The PDK used here is IHP SG13G2 with a modified .lib file: the timing, capacitance and power values were changed, while the .lef, .gds and wire RC files are unchanged. All results below are for the modified .lib, and differ from what the original PDK gives.

`src/rtl/calc_alu_sequencer_if.sv`:
```
// Request/response handshake bundle between the calculator front end and the ALU sequencer.
interface calc_alu_sequencer_if #(
    parameter int WIDTH = 32
);
    logic             req_valid;
    logic             req_ready;
    logic [2:0]       req_op;
    logic [WIDTH-1:0] req_a;
    logic [WIDTH-1:0] req_b;
    logic             resp_valid;
    logic             resp_ready;
    logic [WIDTH-1:0] resp_result;
    logic             resp_err;

    modport master (
        output req_valid, req_op, req_a, req_b, resp_ready,
        input  req_ready, resp_valid, resp_result, resp_err
    );

    modport slave (
        input  req_valid, req_op, req_a, req_b, resp_ready,
        output req_ready, resp_valid, resp_result, resp_err
    );
endinterface

```
`src/rtl/calc_alu_sequencer.sv`:
```
// Multi-cycle ALU: one-cycle pass/add/sub, shift-add multiply, and a restoring divider
// that is present only when CALC_ALU_SEQ_DIV_EN is defined (otherwise opcode 100 is illegal).
module calc_alu_sequencer #(
    parameter int WIDTH = 32
) (
    input  logic                clk,
    input  logic                rst,
    input  logic                clr,
    calc_alu_sequencer_if.slave bus,
    output logic                busy
);
    localparam int CW = $clog2(WIDTH);

`ifdef CALC_ALU_SEQ_DIV_EN
    localparam bit DIV_EN = 1'b1;
`else
    localparam bit DIV_EN = 1'b0;
`endif

    typedef enum logic [2:0] {IDLE, SIMPLE, MUL, DIV, DIVFIX, DONE} state_t;

    state_t           state, state_next;
    logic [2:0]       op;
    logic [WIDTH-1:0] a, b;
    logic             neg;
    logic [WIDTH-1:0] hi, lo, mc;
    logic [CW-1:0]    cnt;
    logic [WIDTH-1:0] result;
    logic             err;
    logic             last;
    logic [WIDTH-1:0] mul_sum;

    function automatic logic [WIDTH-1:0] mag(input logic [WIDTH-1:0] x);
        return x[WIDTH-1] ? -x : x;
    endfunction

    assign last    = (cnt == CW'(WIDTH - 1));
    assign mul_sum = hi + (lo[0] ? mc : '0);

`ifdef CALC_ALU_SEQ_DIV_EN
    // Trial subtraction of the divisor from the shifted remainder; the top bit is the borrow.
    logic [WIDTH:0] div_diff;
    assign div_diff = {hi, lo[WIDTH-1]} - {1'b0, mc};
`endif

    always_ff @(posedge clk or negedge rst) begin
        if (!rst) state <= IDLE;
        else      state <= state_next;
    end

    always_comb begin
        state_next = state;
        case (state)
            IDLE: begin
                if (bus.req_valid) begin
                    if (bus.req_op == 3'b101)                state_next = MUL;
                    else if (bus.req_op == 3'b100 && DIV_EN) state_next = DIV;
                    else                                     state_next = SIMPLE;
                end
            end
            SIMPLE:  state_next = DONE;
            MUL:     if (last) state_next = DONE;
`ifdef CALC_ALU_SEQ_DIV_EN
            DIV: begin
                if (b == '0)   state_next = DONE;
                else if (last) state_next = DIVFIX;
            end
            DIVFIX:  state_next = DONE;
`endif
            DONE:    if (bus.resp_ready) state_next = IDLE;
            default: state_next = IDLE;
        endcase
        if (clr) state_next = IDLE;
    end

    always_ff @(posedge clk or negedge rst) begin
        if (!rst) begin
            op     <= '0;
            a      <= '0;
            b      <= '0;
            neg    <= 1'b0;
            hi     <= '0;
            lo     <= '0;
            mc     <= '0;
            cnt    <= '0;
            result <= '0;
            err    <= 1'b0;
        end else if (clr) begin
            result <= '0;
            err    <= 1'b0;
            cnt    <= '0;
        end else begin
            case (state)
                IDLE: begin
                    if (bus.req_valid) begin
                        op  <= bus.req_op;
                        a   <= bus.req_a;
                        b   <= bus.req_b;
                        neg <= bus.req_a[WIDTH-1] ^ bus.req_b[WIDTH-1];
                        hi  <= '0;
                        cnt <= '0;
                        // Multiply: mc = multiplicand, lo = multiplier. Divide: lo = dividend, mc = divisor.
                        if (bus.req_op == 3'b101) begin
                            mc <= mag(bus.req_a);
                            lo <= mag(bus.req_b);
                        end else begin
                            lo <= mag(bus.req_a);
                            mc <= mag(bus.req_b);
                        end
                    end
                end
                SIMPLE: begin
                    err <= 1'b0;
                    case (op)
                        3'b000, 3'b001: result <= b;
                        3'b010:         result <= a + b;
                        3'b011:         result <= a - b;
                        default: begin
                            result <= '0;
                            err    <= 1'b1;
                        end
                    endcase
                end
                MUL: begin
                    hi  <= mul_sum;
                    mc  <= mc << 1;
                    lo  <= lo >> 1;
                    cnt <= cnt + CW'(1);
                    if (last) begin
                        result <= neg ? -mul_sum : mul_sum;
                        err    <= 1'b0;
                    end
                end
`ifdef CALC_ALU_SEQ_DIV_EN
                DIV: begin
                    if (b == '0) begin
                        result <= '0;
                        err    <= 1'b1;
                    end else begin
                        hi  <= div_diff[WIDTH] ? {hi[WIDTH-2:0], lo[WIDTH-1]} : div_diff[WIDTH-1:0];
                        lo  <= {lo[WIDTH-2:0], ~div_diff[WIDTH]};
                        cnt <= cnt + CW'(1);
                    end
                end
                DIVFIX: begin
                    result <= neg ? -lo : lo;
                    err    <= 1'b0;
                end
`endif
                default: ;
            endcase
        end
    end

    assign bus.req_ready   = (state == IDLE);
    assign bus.resp_valid  = (state == DONE);
    assign bus.resp_result = result;
    assign bus.resp_err    = err;
    assign busy            = (state != IDLE);
endmodule

```
`src/flat_wrapper.sv`:
```
// flat-port wrapper written by rule: the top's interface ports become plain ports
module calc_alu_sequencer_flat 
#(
    parameter int WIDTH = 32
)
  (clk, rst, clr, busy, bus_req_valid, bus_req_op, bus_req_a, bus_req_b, bus_resp_ready, bus_req_ready, bus_resp_valid, bus_resp_result, bus_resp_err);
  calc_alu_sequencer_if #(.WIDTH(WIDTH)) bus_i ();
  input  logic clk;
  input  logic rst;
  input  logic clr;
  output logic busy;
  input wire logic [$bits(bus_i.req_valid)-1:0] bus_req_valid;
  input wire logic [$bits(bus_i.req_op)-1:0] bus_req_op;
  input wire logic [$bits(bus_i.req_a)-1:0] bus_req_a;
  input wire logic [$bits(bus_i.req_b)-1:0] bus_req_b;
  input wire logic [$bits(bus_i.resp_ready)-1:0] bus_resp_ready;
  output wire logic [$bits(bus_i.req_ready)-1:0] bus_req_ready;
  output wire logic [$bits(bus_i.resp_valid)-1:0] bus_resp_valid;
  output wire logic [$bits(bus_i.resp_result)-1:0] bus_resp_result;
  output wire logic [$bits(bus_i.resp_err)-1:0] bus_resp_err;
  assign bus_i.req_valid = bus_req_valid;
  assign bus_i.req_op = bus_req_op;
  assign bus_i.req_a = bus_req_a;
  assign bus_i.req_b = bus_req_b;
  assign bus_i.resp_ready = bus_resp_ready;
  assign bus_req_ready = bus_i.req_ready;
  assign bus_resp_valid = bus_i.resp_valid;
  assign bus_resp_result = bus_i.resp_result;
  assign bus_resp_err = bus_i.resp_err;
  calc_alu_sequencer #(.WIDTH(WIDTH)) u_core (.clk(clk), .rst(rst), .clr(clr), .bus(bus_i), .busy(busy));
endmodule
```
`config.mk`:
```
export PLATFORM = ihp-sg13g2
export DESIGN_NAME = calc_alu_sequencer_flat
export DESIGN_NICKNAME = d
export VERILOG_FILES = /design/src/rtl/calc_alu_sequencer_if.sv /design/src/rtl/calc_alu_sequencer.sv /design/src/flat_wrapper.sv
export SDC_FILE = /design/constraint.sdc
export NUM_CORES = 1
export LEC_CHECK = 0
export ABC_AREA = 1
export BUFFER_PORTS_ARGS = -buffer_cell sg13g2_buf_2
export CAP_MARGIN = 20
export CORE_MARGIN = 20
export CORE_UTILIZATION = 62
export DETAILED_ROUTE_END_ITERATION = 10
export LIB_FILES = /design/modified/sg13g2_stdcell_typ_1p20V_25C.lib
export PLACE_DENSITY = 0.83
export SLEW_MARGIN = 20
export SYNTH_ARGS = -nofsm -noshare
export SYNTH_HDL_FRONTEND = slang
export SYNTH_SLANG_ARGS = --single-unit
```
`constraint.sdc`:
```
create_clock -name clk -period 2.9 [get_ports clk]
set_input_delay 0.29 -clock clk [delete_from_list [all_inputs] [get_ports clk]]
set_output_delay 0.29 -clock clk [all_outputs]
set_load 0.01 [all_outputs]
```
`ihp-sg13g2_excerpts/config.mk`:
```
# Excerpt of ihp-sg13g2/config.mk
# A value set with ?= is a default, which the design's own settings replace.
export DONT_USE_CELLS += \
sg13g2_lgcp_1 \
sg13g2_sighold \
sg13g2_slgcp_1 \
sg13g2_dfrbp_2
export MIN_ROUTING_LAYER    ?= Metal2
export MAX_ROUTING_LAYER    ?= Metal5
```
`ihp-sg13g2_excerpts/tech.lef`:
```
# Excerpt of ihp-sg13g2/lef/sg13g2_tech.lef
LAYER Metal2
  TYPE ROUTING ;
  DIRECTION VERTICAL ;
  PITCH 0.48 ;
  WIDTH 0.20 ;
END Metal2
LAYER Metal3
  TYPE ROUTING ;
  DIRECTION HORIZONTAL ;
  PITCH 0.42 ;
  WIDTH 0.20 ;
END Metal3
LAYER Metal4
  TYPE ROUTING ;
  DIRECTION VERTICAL ;
  PITCH 0.48 ;
  WIDTH 0.20 ;
END Metal4
LAYER Metal5
  TYPE ROUTING ;
  DIRECTION HORIZONTAL ;
  PITCH 0.42 ;
  WIDTH 0.20 ;
END Metal5
# Excerpt of ihp-sg13g2/lef/sg13g2_stdcell.lef
SITE CoreSite
  CLASS CORE ;
  SIZE 0.48 BY 3.78 ;
END CoreSite
```
`ihp-sg13g2_excerpts/setRC.tcl`:
```
# Excerpt of ihp-sg13g2/setRC.tcl
# Resistance in kohm and capacitance in pF, per um of wire. Final timing uses extracted values instead.
set_layer_rc -layer Metal2 -resistance 2.53519E-03 -capacitance 1.69121E-04
set_layer_rc -layer Metal3 -resistance 1.54329E-03 -capacitance 1.82832E-04
set_layer_rc -layer Metal4 -resistance 6.31424E-04 -capacitance 1.66454E-04
set_layer_rc -layer Metal5 -resistance 6.84051E-04 -capacitance 8.57431E-05
set_wire_rc -signal -resistance 2.07259E-03 -capacitance 1.73072E-04
set_wire_rc -clock -resistance 2.48603E-03 -capacitance 1.44812E-04
```
`ihp-sg13g2_excerpts/modified/cells.lib`:
```
/* Modified .lib (not the original IHP SG13G2 values) */
/* Excerpt of the modified library that the flow read. Cells: for some kinds of gate, the type with
   the most total area after synthesis of the first run. It also covers part of the worst setup path
   after layout of the first run. Delay tables are given for some arcs of that path, cut to the rows
   and columns near its slews and loads. The other tables are samples, cut to their first index
   points. Everything else is left out. */
/* /design/modified/sg13g2_stdcell_typ_1p20V_25C.lib (modified) */
library (sg13g2_stdcell_typ_1p20V_25C) {
  delay_model : table_lookup;
  capacitive_load_unit (1,pf);
  leakage_power_unit : "1pW";
  time_unit : "1ns";
  voltage_unit : "1V";
  nom_voltage : 1.2;
  power_lut_template (POWER_7x7ds1) {
    variable_1 : input_transition_time;
    variable_2 : total_output_net_capacitance;
  }
  lu_table_template (TIMING_DELAY_7x7ds1) {
    variable_1 : input_net_transition;
    variable_2 : total_output_net_capacitance;
  }
  power_lut_template (passive_POWER_7x1ds1) {
    variable_1 : input_transition_time;
  }
  cell (sg13g2_a22oi_1) {
    area : 10.8486;
    cell_leakage_power : 95.8169;
    pin (Y) {
      direction : "output";
      function : "!((A1*A2)+(B1*B2))";
      max_capacitance : 0.3;
      timing () {
        related_pin : "A1";
        timing_sense : negative_unate;
        timing_type : combinational;
        cell_rise (TIMING_DELAY_7x7ds1) {
          index_1 ("0.0186, 0.0966, 0.174");
          index_2 ("0.001, 0.0234");
          values ( \
            "0.0648904, 0.22266", \
            "0.0984336, 0.262627", \
            "0.118381, 0.295895" \
          );
        }
      }
    }
    pin (A1) {
      direction : "input";
      capacitance : 0.00270014;
      rise_capacitance : 0.0026801;
      fall_capacitance : 0.00272019;
    }
    pin (A2) {
      direction : "input";
      capacitance : 0.00269325;
      rise_capacitance : 0.00273794;
      fall_capacitance : 0.00264857;
    }
    pin (B1) {
      direction : "input";
      capacitance : 0.00264295;
      rise_capacitance : 0.00276229;
      fall_capacitance : 0.00252361;
    }
    pin (B2) {
      direction : "input";
      capacitance : 0.00262339;
      rise_capacitance : 0.00267855;
      fall_capacitance : 0.00256824;
    }
  }
  cell (sg13g2_and2_1) {
    area : 9.072;
    cell_leakage_power : 97.7031;
    pin (X) {
      direction : "output";
      function : "(A*B)";
      max_capacitance : 0.3;
      timing () {
        related_pin : "A";
        timing_sense : positive_unate;
        timing_type : combinational;
        cell_rise (TIMING_DELAY_7x7ds1) {
          index_1 ("0.0186, 0.0966, 0.174");
          index_2 ("0.001, 0.0234");
          values ( \
            "0.0556899, 0.113469", \
            "0.0827292, 0.141326", \
            "0.100473, 0.159764" \
          );
        }
      }
    }
    pin (A) {
      direction : "input";
      capacitance : 0.0021866;
      rise_capacitance : 0.00218816;
      fall_capacitance : 0.00218504;
    }
    pin (B) {
      direction : "input";
      capacitance : 0.00218106;
      rise_capacitance : 0.00222697;
      fall_capacitance : 0.00213516;
    }
  }
  cell (sg13g2_buf_1) {
    area : 7.2576;
    cell_leakage_power : 76.1187;
    pin (X) {
      direction : "output";
      function : "A";
      max_capacitance : 0.3;
    }
    pin (A) {
      direction : "input";
      capacitance : 0.00185598;
      rise_capacitance : 0.00188004;
      fall_capacitance : 0.00183192;
    }
  }
  cell (sg13g2_buf_2) {
    area : 9.072;
    pin (X) {
      direction : "output";
      function : "A";
      max_capacitance : 0.6;
      timing () {
        related_pin : "A";
        timing_sense : positive_unate;
        timing_type : combinational;
        cell_rise (TIMING_DELAY_7x7ds1) {
          index_1 ("0.0186, 0.0966, 0.174");
          index_2 ("0.001, 0.0468, 0.078");
          values ( \
            "0.0622358, 0.140084, 0.188663", \
            "0.103794, 0.182843, 0.231368", \
            "0.130684, 0.211376, 0.259976" \
          );
        }
      }
    }
    pin (A) {
      direction : "input";
      capacitance : 0.00214779;
      rise_capacitance : 0.00218366;
      fall_capacitance : 0.00211193;
    }
  }
  cell (sg13g2_dfrbpq_1) {
    area : 48.9888;
    cell_leakage_power : 362.466;
    pin (Q) {
      direction : "output";
      function : "IQ";
      max_capacitance : 0.3;
      timing () {
        related_pin : "CLK";
        timing_sense : non_unate;
        timing_type : rising_edge;
        cell_rise (TIMING_DELAY_7x7ds1) {
          index_1 ("0.0186, 0.0966, 0.174");
          index_2 ("0.001, 0.0234");
          values ( \
            "0.148496, 0.210478", \
            "0.184189, 0.246717", \
            "0.208574, 0.270987" \
          );
        }
      }
    }
    pin (CLK) {
      direction : "input";
      capacitance : 0.0026035;
      rise_capacitance : 0.00279119;
      fall_capacitance : 0.00238453;
      internal_power () {
        rise_power (passive_POWER_7x1ds1) {
          index_1 ("0.0186, 0.0966");
          values ( \
            "0.00729089, 0.00703593" \
          );
        }
      }
    }
    pin (D) {
      direction : "input";
      capacitance : 0.00133444;
      rise_capacitance : 0.00132496;
      fall_capacitance : 0.00134394;
    }
    pin (RESET_B) {
      direction : "input";
      capacitance : 0.00478146;
      rise_capacitance : 0.00479079;
      fall_capacitance : 0.00477368;
    }
    ff (IQ,IQN) {
      clear : "RESET_B'";
      clocked_on : "CLK";
      next_state : "D";
    }
  }
  cell (sg13g2_inv_1) {
    area : 5.4432;
    cell_leakage_power : 32.1316;
    pin (Y) {
      direction : "output";
      function : "!(A)";
      max_capacitance : 0.3;
      timing () {
        related_pin : "A";
        timing_sense : negative_unate;
        timing_type : combinational;
        cell_rise (TIMING_DELAY_7x7ds1) {
          index_1 ("0.0186, 0.0966, 0.174");
          index_2 ("0.001, 0.0234, 0.039");
          values ( \
            "0.0156292, 0.0645216, 0.0973841", \
            "0.0302734, 0.096808, 0.13098", \
            "0.0375891, 0.122383, 0.16054" \
          );
        }
      }
    }
    pin (A) {
      direction : "input";
      capacitance : 0.0026954;
      rise_capacitance : 0.00274405;
      fall_capacitance : 0.00264677;
    }
  }
  cell (sg13g2_mux2_1) {
    area : 18.144;
    cell_leakage_power : 251.266;
    pin (X) {
      direction : "output";
      function : "(!S*A0)+(S*A1)";
      max_capacitance : 0.3;
      timing () {
        related_pin : "A0";
        timing_sense : positive_unate;
        timing_type : combinational;
        cell_rise (TIMING_DELAY_7x7ds1) {
          index_1 ("0.0186, 0.0966");
          index_2 ("0.001, 0.0234, 0.039");
          values ( \
            "0.0715415, 0.135491, 0.175688", \
            "0.103701, 0.167952, 0.208236" \
          );
        }
      }
    }
    pin (A0) {
      direction : "input";
      capacitance : 0.00255811;
      rise_capacitance : 0.00259717;
      fall_capacitance : 0.00251903;
    }
    pin (A1) {
      direction : "input";
      capacitance : 0.00265384;
      rise_capacitance : 0.00269275;
      fall_capacitance : 0.00261493;
    }
    pin (S) {
      direction : "input";
      capacitance : 0.00464629;
      rise_capacitance : 0.00468886;
      fall_capacitance : 0.00460371;
    }
  }
  cell (sg13g2_nand2_1) {
    area : 7.2576;
    cell_leakage_power : 37.373;
    pin (Y) {
      direction : "output";
      function : "!(A*B)";
      max_capacitance : 0.3;
      internal_power () {
        related_pin : "B";
        rise_power (POWER_7x7ds1) {
          index_1 ("0.0186, 0.0966, 0.174");
          index_2 ("0.001, 0.0234");
          values ( \
            "0.00118925, 0.0012792", \
            "0.00109625, 0.00119621", \
            "0.00116717, 0.00115861" \
          );
        }
      }
    }
    pin (A) {
      direction : "input";
      capacitance : 0.00268391;
      rise_capacitance : 0.00272271;
      fall_capacitance : 0.00264512;
    }
    pin (B) {
      direction : "input";
      capacitance : 0.00276965;
      rise_capacitance : 0.00287931;
      fall_capacitance : 0.00265999;
    }
  }
  cell (sg13g2_nand3_1) {
    area : 9.072;
    pin (Y) {
      direction : "output";
      function : "!(A*B*C)";
      max_capacitance : 0.3;
      timing () {
        related_pin : "A";
        timing_sense : negative_unate;
        timing_type : combinational;
        cell_fall (TIMING_DELAY_7x7ds1) {
          index_1 ("0.0186, 0.0966");
          index_2 ("0.001, 0.0234");
          values ( \
            "0.0303114, 0.124368", \
            "0.0479002, 0.149786" \
          );
        }
      }
      timing () {
        related_pin : "B";
        timing_sense : negative_unate;
        timing_type : combinational;
        cell_fall (TIMING_DELAY_7x7ds1) {
          index_1 ("0.0966, 0.174, 0.3294");
          index_2 ("0.001, 0.0234");
          values ( \
            "0.0547176, 0.153915", \
            "0.0665415, 0.175682", \
            "0.082484, 0.212884" \
          );
        }
      }
    }
    pin (A) {
      direction : "input";
      capacitance : 0.00267819;
      rise_capacitance : 0.00271164;
      fall_capacitance : 0.00264473;
    }
    pin (B) {
      direction : "input";
      capacitance : 0.00279883;
      rise_capacitance : 0.00289687;
      fall_capacitance : 0.00270079;
    }
    pin (C) {
      direction : "input";
      capacitance : 0.00277063;
      rise_capacitance : 0.00288323;
      fall_capacitance : 0.00265802;
    }
  }
  cell (sg13g2_nor2_1) {
    area : 7.2576;
    cell_leakage_power : 77.1189;
    pin (Y) {
      direction : "output";
      function : "!(A+B)";
      max_capacitance : 0.3;
    }
    pin (A) {
      direction : "input";
      capacitance : 0.00261498;
      rise_capacitance : 0.00259047;
      fall_capacitance : 0.00263949;
    }
    pin (B) {
      direction : "input";
      capacitance : 0.00251039;
      rise_capacitance : 0.00257378;
      fall_capacitance : 0.00244699;
    }
  }
  cell (sg13g2_nor2_2) {
    area : 10.8864;
    pin (Y) {
      direction : "output";
      function : "!(A+B)";
      max_capacitance : 0.3;
      timing () {
        related_pin : "A";
        timing_sense : negative_unate;
        timing_type : combinational;
        cell_rise (TIMING_DELAY_7x7ds1) {
          index_1 ("0.0186, 0.0966, 0.174");
          index_2 ("0.001, 0.0234");
          values ( \
            "0.0287581, 0.0775282", \
            "0.0457915, 0.0999355", \
            "0.054451, 0.117333" \
          );
        }
      }
    }
    pin (A) {
      direction : "input";
      capacitance : 0.00499086;
      rise_capacitance : 0.00495154;
      fall_capacitance : 0.00503017;
    }
    pin (B) {
      direction : "input";
      capacitance : 0.00481972;
      rise_capacitance : 0.00494596;
      fall_capacitance : 0.00469346;
    }
  }
  cell (sg13g2_o21ai_1) {
    area : 9.072;
    cell_leakage_power : 64.5864;
    pin (Y) {
      direction : "output";
      function : "!((A1+A2)*B1)";
      max_capacitance : 0.3;
      timing () {
        related_pin : "A1";
        timing_sense : negative_unate;
        timing_type : combinational;
        cell_rise (TIMING_DELAY_7x7ds1) {
          index_1 ("0.0186, 0.0966");
          index_2 ("0.001, 0.0234");
          values ( \
            "0.0461206, 0.154303", \
            "0.0657903, 0.176662" \
          );
        }
      }
      internal_power () {
        related_pin : "B1";
        rise_power (POWER_7x7ds1) {
          index_1 ("0.0186, 0.0966, 0.174");
          index_2 ("0.001, 0.0234");
          values ( \
            "0.00179519, 0.00233957", \
            "0.00163261, 0.00208938", \
            "0.00178979, 0.00193604" \
          );
        }
      }
    }
    pin (A1) {
      direction : "input";
      capacitance : 0.00273096;
      rise_capacitance : 0.00280599;
      fall_capacitance : 0.00265593;
    }
    pin (A2) {
      direction : "input";
      capacitance : 0.00270589;
      rise_capacitance : 0.00285731;
      fall_capacitance : 0.00255446;
    }
    pin (B1) {
      direction : "input";
      capacitance : 0.0025998;
      rise_capacitance : 0.00267269;
      fall_capacitance : 0.00252691;
    }
  }
  cell (sg13g2_or2_1) {
    area : 9.072;
    cell_leakage_power : 89.6181;
    pin (X) {
      direction : "output";
      function : "(A+B)";
      max_capacitance : 0.3;
      timing () {
        related_pin : "A";
        timing_sense : positive_unate;
        timing_type : combinational;
        cell_rise (TIMING_DELAY_7x7ds1) {
          index_1 ("0.0186, 0.0966, 0.174");
          index_2 ("0.001, 0.0234");
          values ( \
            "0.0670764, 0.145586", \
            "0.111301, 0.190433", \
            "0.139821, 0.219988" \
          );
        }
      }
    }
    pin (A) {
      direction : "input";
      capacitance : 0.0017775;
      rise_capacitance : 0.0017707;
      fall_capacitance : 0.0017843;
    }
    pin (B) {
      direction : "input";
      capacitance : 0.00165393;
      rise_capacitance : 0.00169125;
      fall_capacitance : 0.00161659;
    }
  }
  cell (sg13g2_xnor2_1) {
    area : 14.5152;
    cell_leakage_power : 103.227;
    pin (Y) {
      direction : "output";
      function : "!(A^B)";
      max_capacitance : 0.3;
      timing () {
        related_pin : "A";
        timing_sense : non_unate;
        timing_type : combinational;
        cell_rise (TIMING_DELAY_7x7ds1) {
          index_1 ("0.0186, 0.0966, 0.174");
          index_2 ("0.001, 0.0234");
          values ( \
            "0.0451488, 0.154724", \
            "0.0680084, 0.181424", \
            "0.0822092, 0.204485" \
          );
        }
      }
    }
    pin (A) {
      direction : "input";
      capacitance : 0.00410391;
      rise_capacitance : 0.00412814;
      fall_capacitance : 0.00407968;
    }
    pin (B) {
      direction : "input";
      capacitance : 0.00371447;
      rise_capacitance : 0.00373002;
      fall_capacitance : 0.00369892;
    }
  }
}
```
(results with the modified .lib)
## The excerpt's cells in the synthesized netlist of the first run

Cells by type:

| library cell | number | area (um2) |
|---|---|---|
| dfrbpq_1 | 205 | 10042.7 |
| nand2_1 | 438 | 3178.8 |
| o21ai_1 | 250 | 2268.0 |
| inv_1 | 280 | 1524.1 |
| nand3_1 | 167 | 1515.0 |
| xnor2_1 | 95 | 1378.9 |
| nor2_1 | 165 | 1197.5 |
| mux2_1 | 40 | 725.8 |
| a22oi_1 | 65 | 705.2 |
| buf_1 | 93 | 675.0 |
| nor2_2 | 24 | 261.3 |
| and2_1 | 9 | 81.6 |
| buf_2 | 9 | 81.6 |
| or2_1 | 2 | 18.1 |
| types not in the excerpt (21) | 305 | 3991.7 |
| total | 2147 | 27645.4 |

## Slew, load and delay along the final worst setup path of the first run

Extracted parasitics: loads include the wires, and delays are computed at the effective capacitance, not at the whole load.

- Kind: register to register
- Launch clock arrival: 0.3288 ns

Arc by arc:

| library cell | pins | edge in and out | wire delay to the input (ns) | slew at the input (ns) | load capacitance (pF) | arc delay (ns) |
|---|---|---|---|---|---|---|
| dfrbpq_1 | CLK -> Q | rise -> rise | 0.0000 | 0.0305 | 0.0203 | 0.2073 |
| buf_2 | A -> X | rise -> rise | 0.0001 | 0.0852 | 0.0240 | 0.1372 |
| buf_2 | A -> X | rise -> rise | 0.0003 | 0.0666 | 0.0277 | 0.1332 |
| nand3_1 | A -> Y | rise -> fall | 0.0003 | 0.0739 | 0.0090 | 0.0784 |
| o21ai_1 | B1 -> Y | fall -> rise | 0.0001 | 0.0710 | 0.0119 | 0.0594 |
| nand2_2 | A -> Y | rise -> fall | 0.0001 | 0.1033 | 0.0076 | 0.0465 |
| nand2_2 | A -> Y | fall -> rise | 0.0001 | 0.0333 | 0.0179 | 0.0344 |
| nand3_1 | A -> Y | rise -> fall | 0.0004 | 0.0383 | 0.0129 | 0.0858 |
| nand2_1 | A -> Y | fall -> rise | 0.0003 | 0.0882 | 0.0086 | 0.0480 |
| nand2_2 | A -> Y | rise -> fall | 0.0001 | 0.0383 | 0.0148 | 0.0448 |
| nand2_2 | A -> Y | fall -> rise | 0.0000 | 0.0413 | 0.0070 | 0.0244 |
| nand3_1 | A -> Y | rise -> fall | 0.0000 | 0.0197 | 0.0066 | 0.0539 |
| [... 16 more ...] | n/a | n/a | n/a | n/a | n/a | n/a |
| nand3_1 | B -> Y | rise -> fall | 0.0002 | 0.1443 | 0.0071 | 0.0906 |
| nor2_2 | B -> Y | fall -> rise | 0.0001 | 0.0635 | 0.0127 | 0.0603 |
| nand2_2 | A -> Y | rise -> fall | 0.0001 | 0.0540 | 0.0066 | 0.0350 |
| o21ai_1 | A2 -> Y | fall -> rise | 0.0000 | 0.0259 | 0.0133 | 0.1021 |
| nand3_1 | B -> Y | rise -> fall | 0.0001 | 0.1104 | 0.0182 | 0.1341 |
| nor2_2 | B -> Y | fall -> rise | 0.0001 | 0.1192 | 0.0109 | 0.0679 |
| nand2_2 | A -> Y | rise -> fall | 0.0001 | 0.0554 | 0.0077 | 0.0371 |
| nor2_2 | A -> Y | fall -> rise | 0.0001 | 0.0280 | 0.0087 | 0.0477 |
| nor2_1 | B -> Y | rise -> fall | 0.0001 | 0.0402 | 0.0036 | 0.0252 |
| o21ai_1 | A1 -> Y | fall -> rise | 0.0000 | 0.0231 | 0.0045 | 0.0641 |
| nand3_1 | A -> Y | rise -> fall | 0.0000 | 0.0545 | 0.0033 | 0.0484 |
| o21ai_1 | B1 -> Y | fall -> rise | 0.0000 | 0.0421 | 0.0022 | 0.0263 |

- Data arrival time: 2.8635 ns
- Data required time: 3.1134 ns
- Setup slack: 0.2498 ns

(results with the modified .lib)
==> results of run 1 <==
[layer usage]
| layer | global-route usage, % | vias to the layer above | part of all wire [%] |
|---|---|---|---|
| Metal1 | - | 7317 | - |
| Metal2 | 31.55 | 6574 | 47 |
| Metal3 | 21.00 | 761 | 45 |
| Metal4 | 0.6808 | 14 | 8.1 |
| Metal5 | 0 | - | 0.16 |
[power groups by stage]
stage	Sequential, mW	Clock, mW	Combinational, mW
3_5_place_dp	4.12	0	4.52
5_1_grt	4.20	1.82	5.25
3_3_place_gp	4.08	0	4.35
6_report	4.12	1.74	4.66
4_1_cts	4.10	1.73	4.56
2_1_floorplan	3.82	0	3.56
[repair_timing]
action | 4_1_cts | 5_1_grt
resized for setup | 0 | 2
endpoints found under the setup margin | 0 | 4
setup buffers | 0 | 2
[area by class of cell]
class,count,area (µm²)
Inverter,285,1582
Clock buffer,34,1412
Sequential cell,205,10040
Timing Repair Buffer,275,2195
Multi-Input combinational cell,1509,14080
Fill cell,2227,14500
[worst min-delay path: stages]
cell,delay [ns]
buf_2,0.07
nand2_1,0.04
o21ai_1,0.03
[stage by stage]
step                utilization, %  std cells  area, µm²  total power, mW
floorplan                        -       2147      27650            7.376
global placement             63.64       2272      27880            8.433
detailed placement           63.64       2272      27880            8.642
CTS                          66.86       2306      29290            10.39
global route                 66.90       2308      29310            11.27
finish                       66.90       2308      29310            10.51
[registers in the layout (all words and copies together), names as in the netlist]
register and count:
u_core.a 32, u_core.b 32, u_core.bus.resp_err 1, u_core.bus.resp_result 32
u_core.cnt 5, u_core.hi 32, u_core.lo 32, u_core.mc 32
u_core.neg 1, u_core.op 3, u_core.state 3
[logic make-up (layout without fill, tap and decap cells)]
logic type,count (synthesis),in the layout
buf+inv,433,594
mux,40,40
compound gates,398,398
xor+xnor,126,126
flops,205,205
simple gates,945,945
[path summary, 6_finish.rpt]
| check | start | to | depth (start not counted) |
|---|---|---|---|
| hold reg to reg | u_core.hi[18] | u_core.hi[18] | 2 |
| hold / removal | bus_req_op[1] | u_core.op[1] | 3 |
| min in group asynchronous | rst | u_core.b[20] | 2 |
| max in group asynchronous | rst | u_core.a[24] | 4 |
| setup reg to reg | u_core.lo[0] | u_core.bus.resp_result[30] | 39 |
| setup / recovery | u_core.lo[0] | u_core.bus.resp_result[30] | 39 |
[layout by cell type (no fill, tap or decap), drive strengths merged]
cell,count
nand3b,12
nand2b,35
nand2,474
nand4,2
and2,9
nor2b,23
nor3,31
xnor2,95
or2,2
a21oi,60
dfrbpq,205
mux2,40
inv,285
a221oi,2
nor2,189
buf,309
and3,1
xor2,31
a21o,21
o21ai,250
nand3,167
a22oi,65
==> run summary, run 1 <==
The flow ran to the end, and the final reports show no timing, DRC or antenna violations. For the number of hold violations in the final report, the log shows 0. For the internal reg-to-reg setup slack, the log shows 0.25 ns. The instance count of the mapped netlist is 2147, and the mean instance size in the synthesized netlist is 12.88 µm². From bottom edge to top edge, the die measures 251.2 µm. STA puts the critical path data required time at 3.11 ns. The worst-case IR drop observed on VDD is 8.935 mV. The critical path is of the flop to flop type. The number of failing setup endpoints in the final timing report came out at 0.

The compound-cell area share of the yosys netlist was 13.81%; the clock transition at the registers of the reported paths was 0.03 ns. Summed over all layers, the global routing overflow is 0. Root buffer cell: buf_8. The first TritonRoute pass finished after 5 iterations. Cells with a size suffix above 1 make up 9.575% of the layout. The internal power of the cells totals 6.045 mW. The run gives 16.5% as the part of the total power dissipated in the clock network. The number of buffers and inverters on the critical path works out to 2.

For the fmax, the log shows 377.3 MHz. Among all cell types in the netlist, the one instantiated most often is nand2_1. CTS H-tree depth: 2. After detailed routing, the Metal4 layer carries 5.080 mm of wire.

The run gives 13819 as the via count of the first global-routing pass. In this run the power spent charging and discharging nets is 4.463 mW. Data on the critical path arrives at its endpoint at 2.86 ns. The number of warning messages in the yosys log is 1, and the combinational group share of total power is 44.3%. The synthesized design spends more area on one cell type than any other, namely dfrbpq_1. The time the worst path needs with I/O delays and setup is 2.650 ns, and the part of the total power dissipated in sequential elements is 39.2%. Net switching is 42.47% of the power.

After detailed routing, the number of vias per cell comes to 6.354. The area added between synthesis and finish was 6.011%; the worst-case hold slack was 0.1245 ns. The x dimension of the die works out to 251.2 µm. In the finished design, the share of the clock period the worst path needs comes to 91.38%.

The run gives 0 as the post-route DRC violation count. Across the placement rows, the number of tap cells is 0. Row generation in the floorplan step produced 55 rows.

Summed over its instances, the top area cell type makes up 36.33% of the synthesized netlist area. The run gives 29.31 mm as the length of routed wiring on Metal2. TritonCTS built the clock tree. Among all flip-flop cells after synthesis, the most frequent one is dfrbpq_1. For this block, the via count after detailed routing is 14666. The final layout contains 2379 nets.

Routability-driven placement finished with a final weighted congestion of 0.5202. After detailed routing, the average wire length per cell comes to 27.24 µm. The number of antenna diodes in the final layout is 0. The tools report the wire length of the first global-routing pass as 95.31 mm. STA classifies the critical path endpoint as a flop.

The floorplan step defined a die boundary enclosing 63090 µm². For the number of max-fanout violations in the final report, the log shows 0. The synthesized netlist devotes 6.616% of its cell area to XOR and XNOR gates. Setup repair after global routing left no endpoint under its margin. The worst setup path is launched from a flop. Routed length on Metal3: 28.39 mm.

The max-slew violation total from the final report came out at 0. In this design, the stage delay of the slowest critical-path cell is 0.21 ns. Counting every sink on the clock net gives 205. In this run the remaining antenna-violating nets after routing total 0. The detailed placement HPWL came out at 52.09 mm. For the cell area after synthesis, the log shows 27650 µm². After synthesis, the share of cell area in mux cells is 2.625%. The tightest min-delay check is of the input port to flop type. The minimum setup slack after placement came out at 0.2525 ns. The power density normalized to cell area is 358.5 nW/µm².

The flip-flop and latch count after synthesis was 205. The synthesized netlist devotes 27.86% of its cell area to simple gates. The placeable core area is 43810 µm², and the transition time at the pin with the least slew margin is 0.6708 ns. Among the stages of the critical path, the cell type that occurs most often is nand2_1. The kind of cell with the highest combined delay along the critical path is simple AND/OR/NAND/NOR gates.

The number of buffers on the longest clock path is 3, and the net count after synthesis is 2219. In this run, the number of DRC markers left after iteration 0 of detailed routing was 1178. Entering global routing, the biggest net connects 9 pins. For this design, the CTS-stage hold fixing added 0 buffers. The slowest stage of the critical path belongs to the cell dfrbpq_1. For the boundary pin count, the log shows 108. The number of clock buffers added by TritonCTS is 31. The number of buffers inserted by port buffering was 107. For the relative max-transition margin, the log shows 73.25%. After layout, the worst setup slack is 0.2499 ns. The sequential element share of the synthesized area was 36.33%.

Max-cap violations in this run came to 0. Number of unique standard cell types used by synthesis: 35. By count the netlist is led by nand2_1 (438), inv_1 (280), o21ai_1 (250), dfrbpq_1 (205), nand3_1 (167). The run gives 63.11% as the initial cell density of the core. The tools report the total length of routed wires as 62.88 mm. The dominant combinational cell family by area after synthesis was simple AND/OR/NAND/NOR gates. The number of antenna violations at the first check in global routing is 0, and the highest fanout seen on the critical path is 7. Clock latency on the worst-skew pair, taken at its later pin, is 0.33 ns.

The accumulated negative setup slack is 0 ns. In this run the static leakage power is 755.4 nW. The clock arrives with 0.009316 ns of skew.

In the post-synthesis netlist, the biggest area contributors are dfrbpq_1 (36%), nand2_1 (11%), o21ai_1 (8.2%), inv_1 (5.5%), nand3_1 (5.5%). The tools report the global-route total usage across every layer as 13.03%.
(Power assumes the default switching activity.)
==> run 2: changes to the inputs <==
--- a/config.mk
+++ b/config.mk
@@ -5,14 +5,15 @@
 export SDC_FILE = /design/constraint.sdc
 export NUM_CORES = 1
 export LEC_CHECK = 0
-export ABC_AREA = 1
 export BUFFER_PORTS_ARGS = -buffer_cell sg13g2_buf_2
 export CAP_MARGIN = 20
+export CELL_PAD_IN_SITES_DETAIL_PLACEMENT = 1
+export CELL_PAD_IN_SITES_GLOBAL_PLACEMENT = 1
 export CORE_MARGIN = 20
-export CORE_UTILIZATION = 62
+export CORE_UTILIZATION = 49
 export DETAILED_ROUTE_END_ITERATION = 10
 export LIB_FILES = /design/modified/sg13g2_stdcell_typ_1p20V_25C.lib
-export PLACE_DENSITY = 0.83
+export PLACE_DENSITY_LB_ADDON = 0.1
 export SLEW_MARGIN = 20
 export SYNTH_ARGS = -nofsm -noshare
 export SYNTH_HDL_FRONTEND = slang
(results with the modified .lib)
==> run 2 against run 1 <==
Compared with the run above:
- the run now ends with setup timing unresolved
- first-iteration DRC count fell by 5.9%
- hold slack improved by 0.013 ns
- clock power rose by 3%
- register-to-register slack got worse by 0.27 ns
- power rose by 32%
- global-route usage fell by 1.1 points
- die area rose by 47%
- routed wire length rose by 39%
- largest power group unchanged
==> run summary, run 2 <==
The flow ran to the end, but the final reports show violations. The checks that failed: setup timing. Across the whole layout, storage elements account for 10060 µm².

Synthesis inferred 205 register bits. Cells with a size suffix above 1 make up 8.168% of the layout. The tools report the wire length of the first global-routing pass as 131.7 mm. The clock passes through at most 3 buffers.

Entering global routing, the biggest net connects 9 pins. The post-detailed-route wirelength per cell works out to 32.10 µm. TritonCTS built the clock tree. The leakage power was 1423 nW; the initial cell density of the core was 49.80%. The transition time at the pin with the least slew margin came out at 0.6515 ns. After detailed routing, the number of vias per cell comes to 6.774. The run gives 0 as the max-slew violation total from the final report.

Number of max-fanout violations in the final report: 0. The worst register-to-register path ends at u_core.bus.resp_result[30]. Leaving out fill and tap cells, the most frequent cell in the layout is o21ai_1.

Across the run, the number of max-cap violations was 0. In the layout the commonest cells are o21ai_1 (311), buf_1 (307), nand2_1 (303). In the post-synthesis netlist, the biggest area contributors are dfrbpq_1 (29%), o21ai_1 (8.2%), nand2_1 (6.4%), xnor2_1 (6.1%), buf_1 (5.5%).

Clock buffer count from CTS: 31. After detailed routing, the number of remaining DRC violations is 0. Summing internal, switching and leakage power gives 13.83 mW. Total congestion overflow: 0. The net count of the finished layout is 2789. Power spread over the standard cell area amounts to 385.5 nW/µm².

Worst-case reg-to-reg path depth: 19. The total number of placement rows is 69. Adding up every negative setup slack in the final design gives -0.03687 ns. Dominant cell by count in the synthesized netlist: o21ai_1. Relative to the synthesized area, the layout overhead comes to 4.619%. The count of antenna-violating nets left after detailed routing was 0. The clock drives 205 sinks. Headroom to the max-slew limit came out at 74.02%. In this run the most critical hold path is launched from bus_req_a[4].

Setup violations remaining at the end of the flow were counted as 3. The routed layout has 18413 vias. Setup repair after global routing could not meet its margin everywhere. After floorplanning, the core was sized to cover 68860 µm². The DRC violation total after the first TritonRoute iteration was 1108; the mean instance size in the synthesized netlist was 13.10 µm².

STA classifies the critical path startpoint as a flop. The tools report the end of the worst hold path as u_core.a[4]. The die outline area is 92740 µm². The worst clock skew is 0.01491 ns.

Instance count of the mapped netlist: 2617. The number of nets handed over by synthesis was 2689. For this block, the routed nets add up to 87.25 mm of wire. The number of antenna violations at the first check in global routing was 0. For the worst-skew pair, the clock arrives at the later sink with an insertion delay of 0.36 ns.

The final cell utilization of the core was 52.10%; the highest fanout seen on the critical path was 8. STA puts the critical path data arrival time at 3.16 ns. Prevailing post-synth register cell: dfrbpq_1. The tools report the filler cell count as 4987. The number of antenna diodes in the final layout is 0. For the worst setup path, the data required time is 3.14 ns.

The run gives 0.1370 ns as the worst-case hold slack. The via count of the first global-routing pass came out at 18818. In this run the register-to-register setup slack is -0.02 ns. For this design the top-level I/O count stands at 108.

The congestion estimate from routability-driven global placement came to 0.5090. Path class of the lowest-slack min-delay path: input port to flop. The x dimension of the die works out to 304.5 µm. The setup path with the least slack is of type flop to flop. The multi-input combinational cells in the finished layout cover a total of 20160 µm². In the global route stage, overall resource usage came out at 11.88%. The worst hold path stage count works out to 3. By count the netlist is led by o21ai_1 (311), nand2_1 (304), buf_1 (258), dfrbpq_1 (205), nor2_1 (175). The H-tree was split into 2 levels. The tools report the root buffer cell as buf_8. dfrbpq_1 takes more of the synthesized area than any other cell. The worst setup path is captured at a flop. The time the worst path needs with I/O delays and setup works out to 2.918 ns.

The tools report the number of warning messages in the yosys log as 1. Before antenna repair, the detailed router went through 5 iterations. Input and output buffers added on the ports amount to 107. In this run the vertical extent of the chip is 304.5 µm. The cell area that synthesis handed to floorplanning was 34290 µm².

After synthesis, the largest area contributor takes up 29.29% of total cell area. IR analysis of the VDD net gives a maximum drop of 7.621 mV. Of the available clock period, the critical path in the final layout requires 100.6%. The startpoint identified for the worst register-to-register timing path is u_core.b[1]. The logs give 0 for the number of hold violations in the final report and 29.29% for the sequential element share of the synthesized area.

The number of unique standard cell types used by synthesis was 35; the number of tap instances was 0. After clock tree synthesis, the clock-pin slew on the worst setup and hold paths is 0.03 ns. Based on the critical path, the design can be clocked at up to 342.6 MHz. The final worst setup slack was -0.01845 ns. The HPWL after detailed placement is 70.51 mm.
run 2: routing by layer:
layer / vias to the layer above / wire (µm) / part of all wire, % / global-route usage (%)
Metal1: 9263 / - / - / -
Metal2: 8708 / 44450 / 51 / 28.39
Metal3: 438 / 40310 / 46 / 19.85
Metal4: 4 / 2485 / 2.8 / 0.1283
Metal5: - / 9 / 0.010 / 0
run 2: timing repair:
action	4_1_cts	5_1_grt
hold buffers	0	0
endpoints found under the setup margin	2	12
pin swaps	5	43
setup buffers	8	51
gates resized for setup	2	58
run 2: critical path, stage by stage (launching register included):
cell,delay (ns)
dfrbpq_2,0.21
nor4_2,0.16
buf_8,0.13
and3_2,0.12
o21ai_1,0.06
a21oi_2,0.13
o21ai_1,0.06
a221oi_1,0.21
a221oi_1,0.21
buf_2,0.15
a221oi_1,0.24
buf_2,0.18
o21ai_1,0.07
and2_1,0.07
a221oi_1,0.25
or2_1,0.22
buf_1,0.11
a21o_1,0.08
and4_1,0.11
o21ai_1,0.03
run 2: layout make-up:
| cell class | instances | area share (%) |
|---|---|---|
| repair buffers | 452 | 10.26 |
| clock buffers | 34 | 3.935 |
| multi-input cells | 1924 | 56.21 |
| inverters | 103 | 1.563 |
| flip-flops and latches | 205 | 28.03 |
run 2: power breakdown:
group / total [mW] / switching, mW / internal, mW
logic: 7.73 / 4.78 / 2.95
registers: 4.32 / 0.801 / 3.52
clock network: 1.79 / 0.828 / 0.957
run 2: kinds of logic after synthesis:
group / after synthesis / share of synthesized area [%]
xor+xnor: 235 / 9.949
buf+inv: 488 / 12.16
mux: 93 / 4.921
flops: 205 / 29.29
simple gates: 928 / 23.70
compound gates: 668 / 19.98
run 2: worst max path at each step:
stage                 startpoint                    endpoint  slack, ns  cells after the start
detailed placement   u_core.b[0]  u_core.bus.resp_result[31]      -0.02                     17
finish               u_core.b[1]  u_core.bus.resp_result[30]      -0.02                     19
CTS                 u_core.lo[0]  u_core.bus.resp_result[31]       0.02                     19
global placement     u_core.b[2]  u_core.bus.resp_result[31]       0.07                     18
global route         u_core.b[4]  u_core.bus.resp_result[29]      -0.20                     18
floorplan           bus_req_b[1]               u_core.lo[30]       0.14                     22
run 2: metrics by stage:
step                      cell area [µm²]  instances  setup WS, ns
after global placement              33760       2626       0.07069
after CTS                           35240       2668       0.02117
after floorplan                     34290       2617        0.1400
final                               35870       2718      -0.01845
after global routing                35870       2718       -0.2024
after detailed placement            33760       2626      -0.02081
==> run 3: changes to the inputs <==
--- a/config.mk
+++ b/config.mk
@@ -10,7 +10,7 @@
 export CELL_PAD_IN_SITES_DETAIL_PLACEMENT = 1
 export CELL_PAD_IN_SITES_GLOBAL_PLACEMENT = 1
 export CORE_MARGIN = 20
-export CORE_UTILIZATION = 49
+export CORE_UTILIZATION = 39
 export DETAILED_ROUTE_END_ITERATION = 10
 export LIB_FILES = /design/modified/sg13g2_stdcell_typ_1p20V_25C.lib
 export PLACE_DENSITY_LB_ADDON = 0.1
(results with the modified .lib)
==> run 3 against run 2 <==
Compared with the run above:
- clock skew shrank 0.0033 ns
- first-iteration DRC count shrank 27%
- the run now ends clean
- highest routed layer unchanged
- worst setup slack gained 0.13 ns
- die area grew 22%
- clock power grew 7%
- sequential share of layout area shrank 0.14 points
- non-clock buffer count grew 19
- maximum frequency grew 4.6%
- critical path depth is the same
- register-to-register slack gained 0.13 ns
==> run summary, run 3 (same netlist as run 2, synthesis figures left out) <==
Setup slack on the worst reg-to-reg path comes out at 0.11 ns. Leaving out fill and tap cells, the most frequent cells in the layout are buf_1 (323), o21ai_1 (311), nand2_1 (304). The height of the die works out to 336.5 µm. In the final layout, the share of cells above drive strength 1 is 8.473%. The run gives 808 as the DRC violation total after the first TritonRoute iteration. The via count of the first global-routing pass came out at 19162.

In the detailed route, the total length drawn on Metal3 is 44.87 mm. Clock-pin slew was measured on the worst setup and hold paths at 0.03 ns. For this run the aggregate overflow at the end of global routing stands at 0.

The launch point of the worst reg-to-reg path is u_core.b[1]. The floorplan step defined a die boundary enclosing 113200 µm². Delay contributed by the slowest stage of the critical path: 0.25 ns. Clock tree synthesis selected as its root buffer the cell buf_16. The max-capacitance violation count is 0, and the area added between synthesis and finish is 5.254%. The signal on the critical path passes through nor4_2 > buf_4 > nand3_1 > buf_1 > a21o_1 > a22oi_1 > o21ai_1 > a221oi_1 > a221oi_1 > buf_2 > a221oi_1 > buf_2 > o21ai_1 > and2_1 > a221oi_1 > or2_1 > buf_1 > nand3_1 > a221oi_1. The clock drives 205 sinks. Measured along the x axis, the die boundary spans 336.5 µm.

In this run the power density over the cells is 390.7 nW/µm². The time the worst path needs with I/O delays and setup is 2.790 ns, and the number of vias per cell after detailed routing is 6.718. The boundary pin count is 108. The logs give 0.01165 ns for the worst clock skew and 2651 for the number of placed cells counting well taps. The clock passes through at most 3 buffers. The run finished with clean final reports. The run gives 137.8 mm as the wire length of the first global-routing pass. The number of hold violations in the final report is 0. The wire-length estimate of the detail-placed layout is 75.01 mm. The relative max-transition margin came out at 84.82%.

In this run the critical register-to-register path is captured at u_core.bus.resp_result[31]. Setup violations remaining at the end of the flow were counted as 0. Setup repair after global routing could not meet its margin everywhere. Number of max-fanout violations in the final report: 0.

The tools report the capturing element type of the critical path as a flop. At the end of the flow, the number of nets in the layout was 2808. The post-detailed-route wirelength per cell came out at 33.71 µm.

The detail route stage leaves a number of antenna-violating nets equal to 0. The highest fanout seen on the critical path works out to 8. The fraction of the cycle the final worst path needs was 96.20%.

For this run, the number of standard cells in the final layout without fillers is 2738. In the post-route analysis, the smallest setup slack over all paths is 0.1103 ns. For this block, the routed nets add up to 92.31 mm of wire. After detailed routing, the Metal4 layer carries 2.014 mm of wire. For the pin with the worst max-slew slack, the measured transition is 0.3806 ns. Static timing analysis puts the maximum clock frequency at 358.5 MHz. The analysis attributes to cell leakage a power of 2221 nW.

The tools report the max-slew violation total from the final report as 0. The worst setup path is launched from a flop. Source of the critical timing path: u_core.b[1]. The filler cell count was 6330; the count of antenna diodes in the layout was 0. In this run the worst setup path terminates at u_core.bus.resp_result[31]. Entering global routing, the biggest net connects 9 pins. The worst-case reg-to-reg path depth came out at 19. Among all stages on the critical path, the largest delay is contributed by a221oi_1. The initialized floorplan defines 77 standard-cell rows.

The highest ir drop seen on vdd came out at 10.26 mV. Leaving out fill and tap cells, the most frequent cell in the layout is buf_1. The number of antenna violations at the first check in global routing is 0, and the global-route total usage across every layer is 10.40%. Data on the critical path is required at its endpoint by 3.04 ns.

Detailed routing inserted a total of 18393 vias. TritonCTS built the clock tree. The number of buffers inserted by port buffering is 107. Startpoint-to-endpoint class of the critical path: flop to flop.

Number of tap instances: 0. The length of routed wiring on Metal2 was 45.42 mm. For the worst setup path, the data arrival time is 2.93 ns.

The clock latency on the worst-skew pair is 0.29 ns. The accumulated negative setup slack is 0 ns. The pre-antenna-repair detailed-routing pass consisted of 5 iterations. The run gives 2 as the CTS H-tree depth.

Prior to clock tree synthesis, the placed netlist has a worst setup slack of -0.01591 ns. The clock buffer count from CTS was 31; the initial cell density of the core was 39.78%. The placeable core area came out at 86200 µm². Startpoint of the most critical hold path: bus_req_b[30].

The tightest min-delay check is of the input port to flop type. The run gives 0.5063 as the weighted congestion at the end of routability-driven global placement. The post-route DRC violation count is 0. The most numerous cell type found on the critical path is a221oi_1.
run 3: worst max-delay path, delay by kind of cell, from the launching register on:
kind | cells | cell delay (ns)
DFF | 1 | 0.21
buffers and inverters | 5 | 0.66
and+or+nand+nor | 5 | 0.52
AOI/OAI and AO/OA | 9 | 1.24
run 3: report_power, final:
group	total [mW]	switching, mW	internal, mW
Combinational	7.84	4.89	2.95
Clock	1.91	0.883	1.03
Sequential	4.35	0.826	3.52
run 3: worst min path at each step:
stage	to	depth (start not counted)
floorplan	u_core.lo[11]	2
finish	u_core.b[30]	2
global placement	u_core.bus.resp_result[0]	2
CTS	u_core.a[0]	3
global route	u_core.b[30]	2
detailed placement	u_core.bus.resp_result[13]	2
run 3: stage by stage:
step / power, mW / util, % / hold slack, ns / cell area [µm²]
2_1_floorplan: 9.603 / - / 0.2248 / 34290
3_3_place_gp: 11.75 / 39.39 / 0.2306 / 33950
3_5_place_dp: 11.94 / 39.39 / 0.2340 / 33950
6_report: 14.10 / 41.87 / 0.2158 / 36090
4_1_cts: 13.91 / 41.16 / 0.1693 / 35480
5_1_grt: 15.35 / 41.87 / 0.1802 / 36090
run 3: area by class of cell:
class	count	area, µm²	share of cell area [%]
repair buffers	471	3767	10.44
multi-input cells	1924	20190	55.93
clock buffers	33	1497	4.147
inverters	103	560.7	1.553
flip-flops and latches	205	10070	27.90
clock inverters	2	12.70	0.03519
run 3: repair_timing:
action	4_1_cts	5_1_grt
hold buffers	0	0
setup endpoints to repair	3	10
gates resized for setup	0	54
pin swaps	1	45
setup buffers	2	50
endpoints found under the hold margin	0	0
run 3: per-layer routing:
metal | up-vias | global-route usage, % | part of all wire (%)
Metal1 | 9303 | - | -
Metal2 | 8792 | 23.68 | 49
Metal3 | 295 | 18.32 | 49
Metal4 | 3 | 0.09393 | 2.2
Metal5 | - | 0 | 0.0065
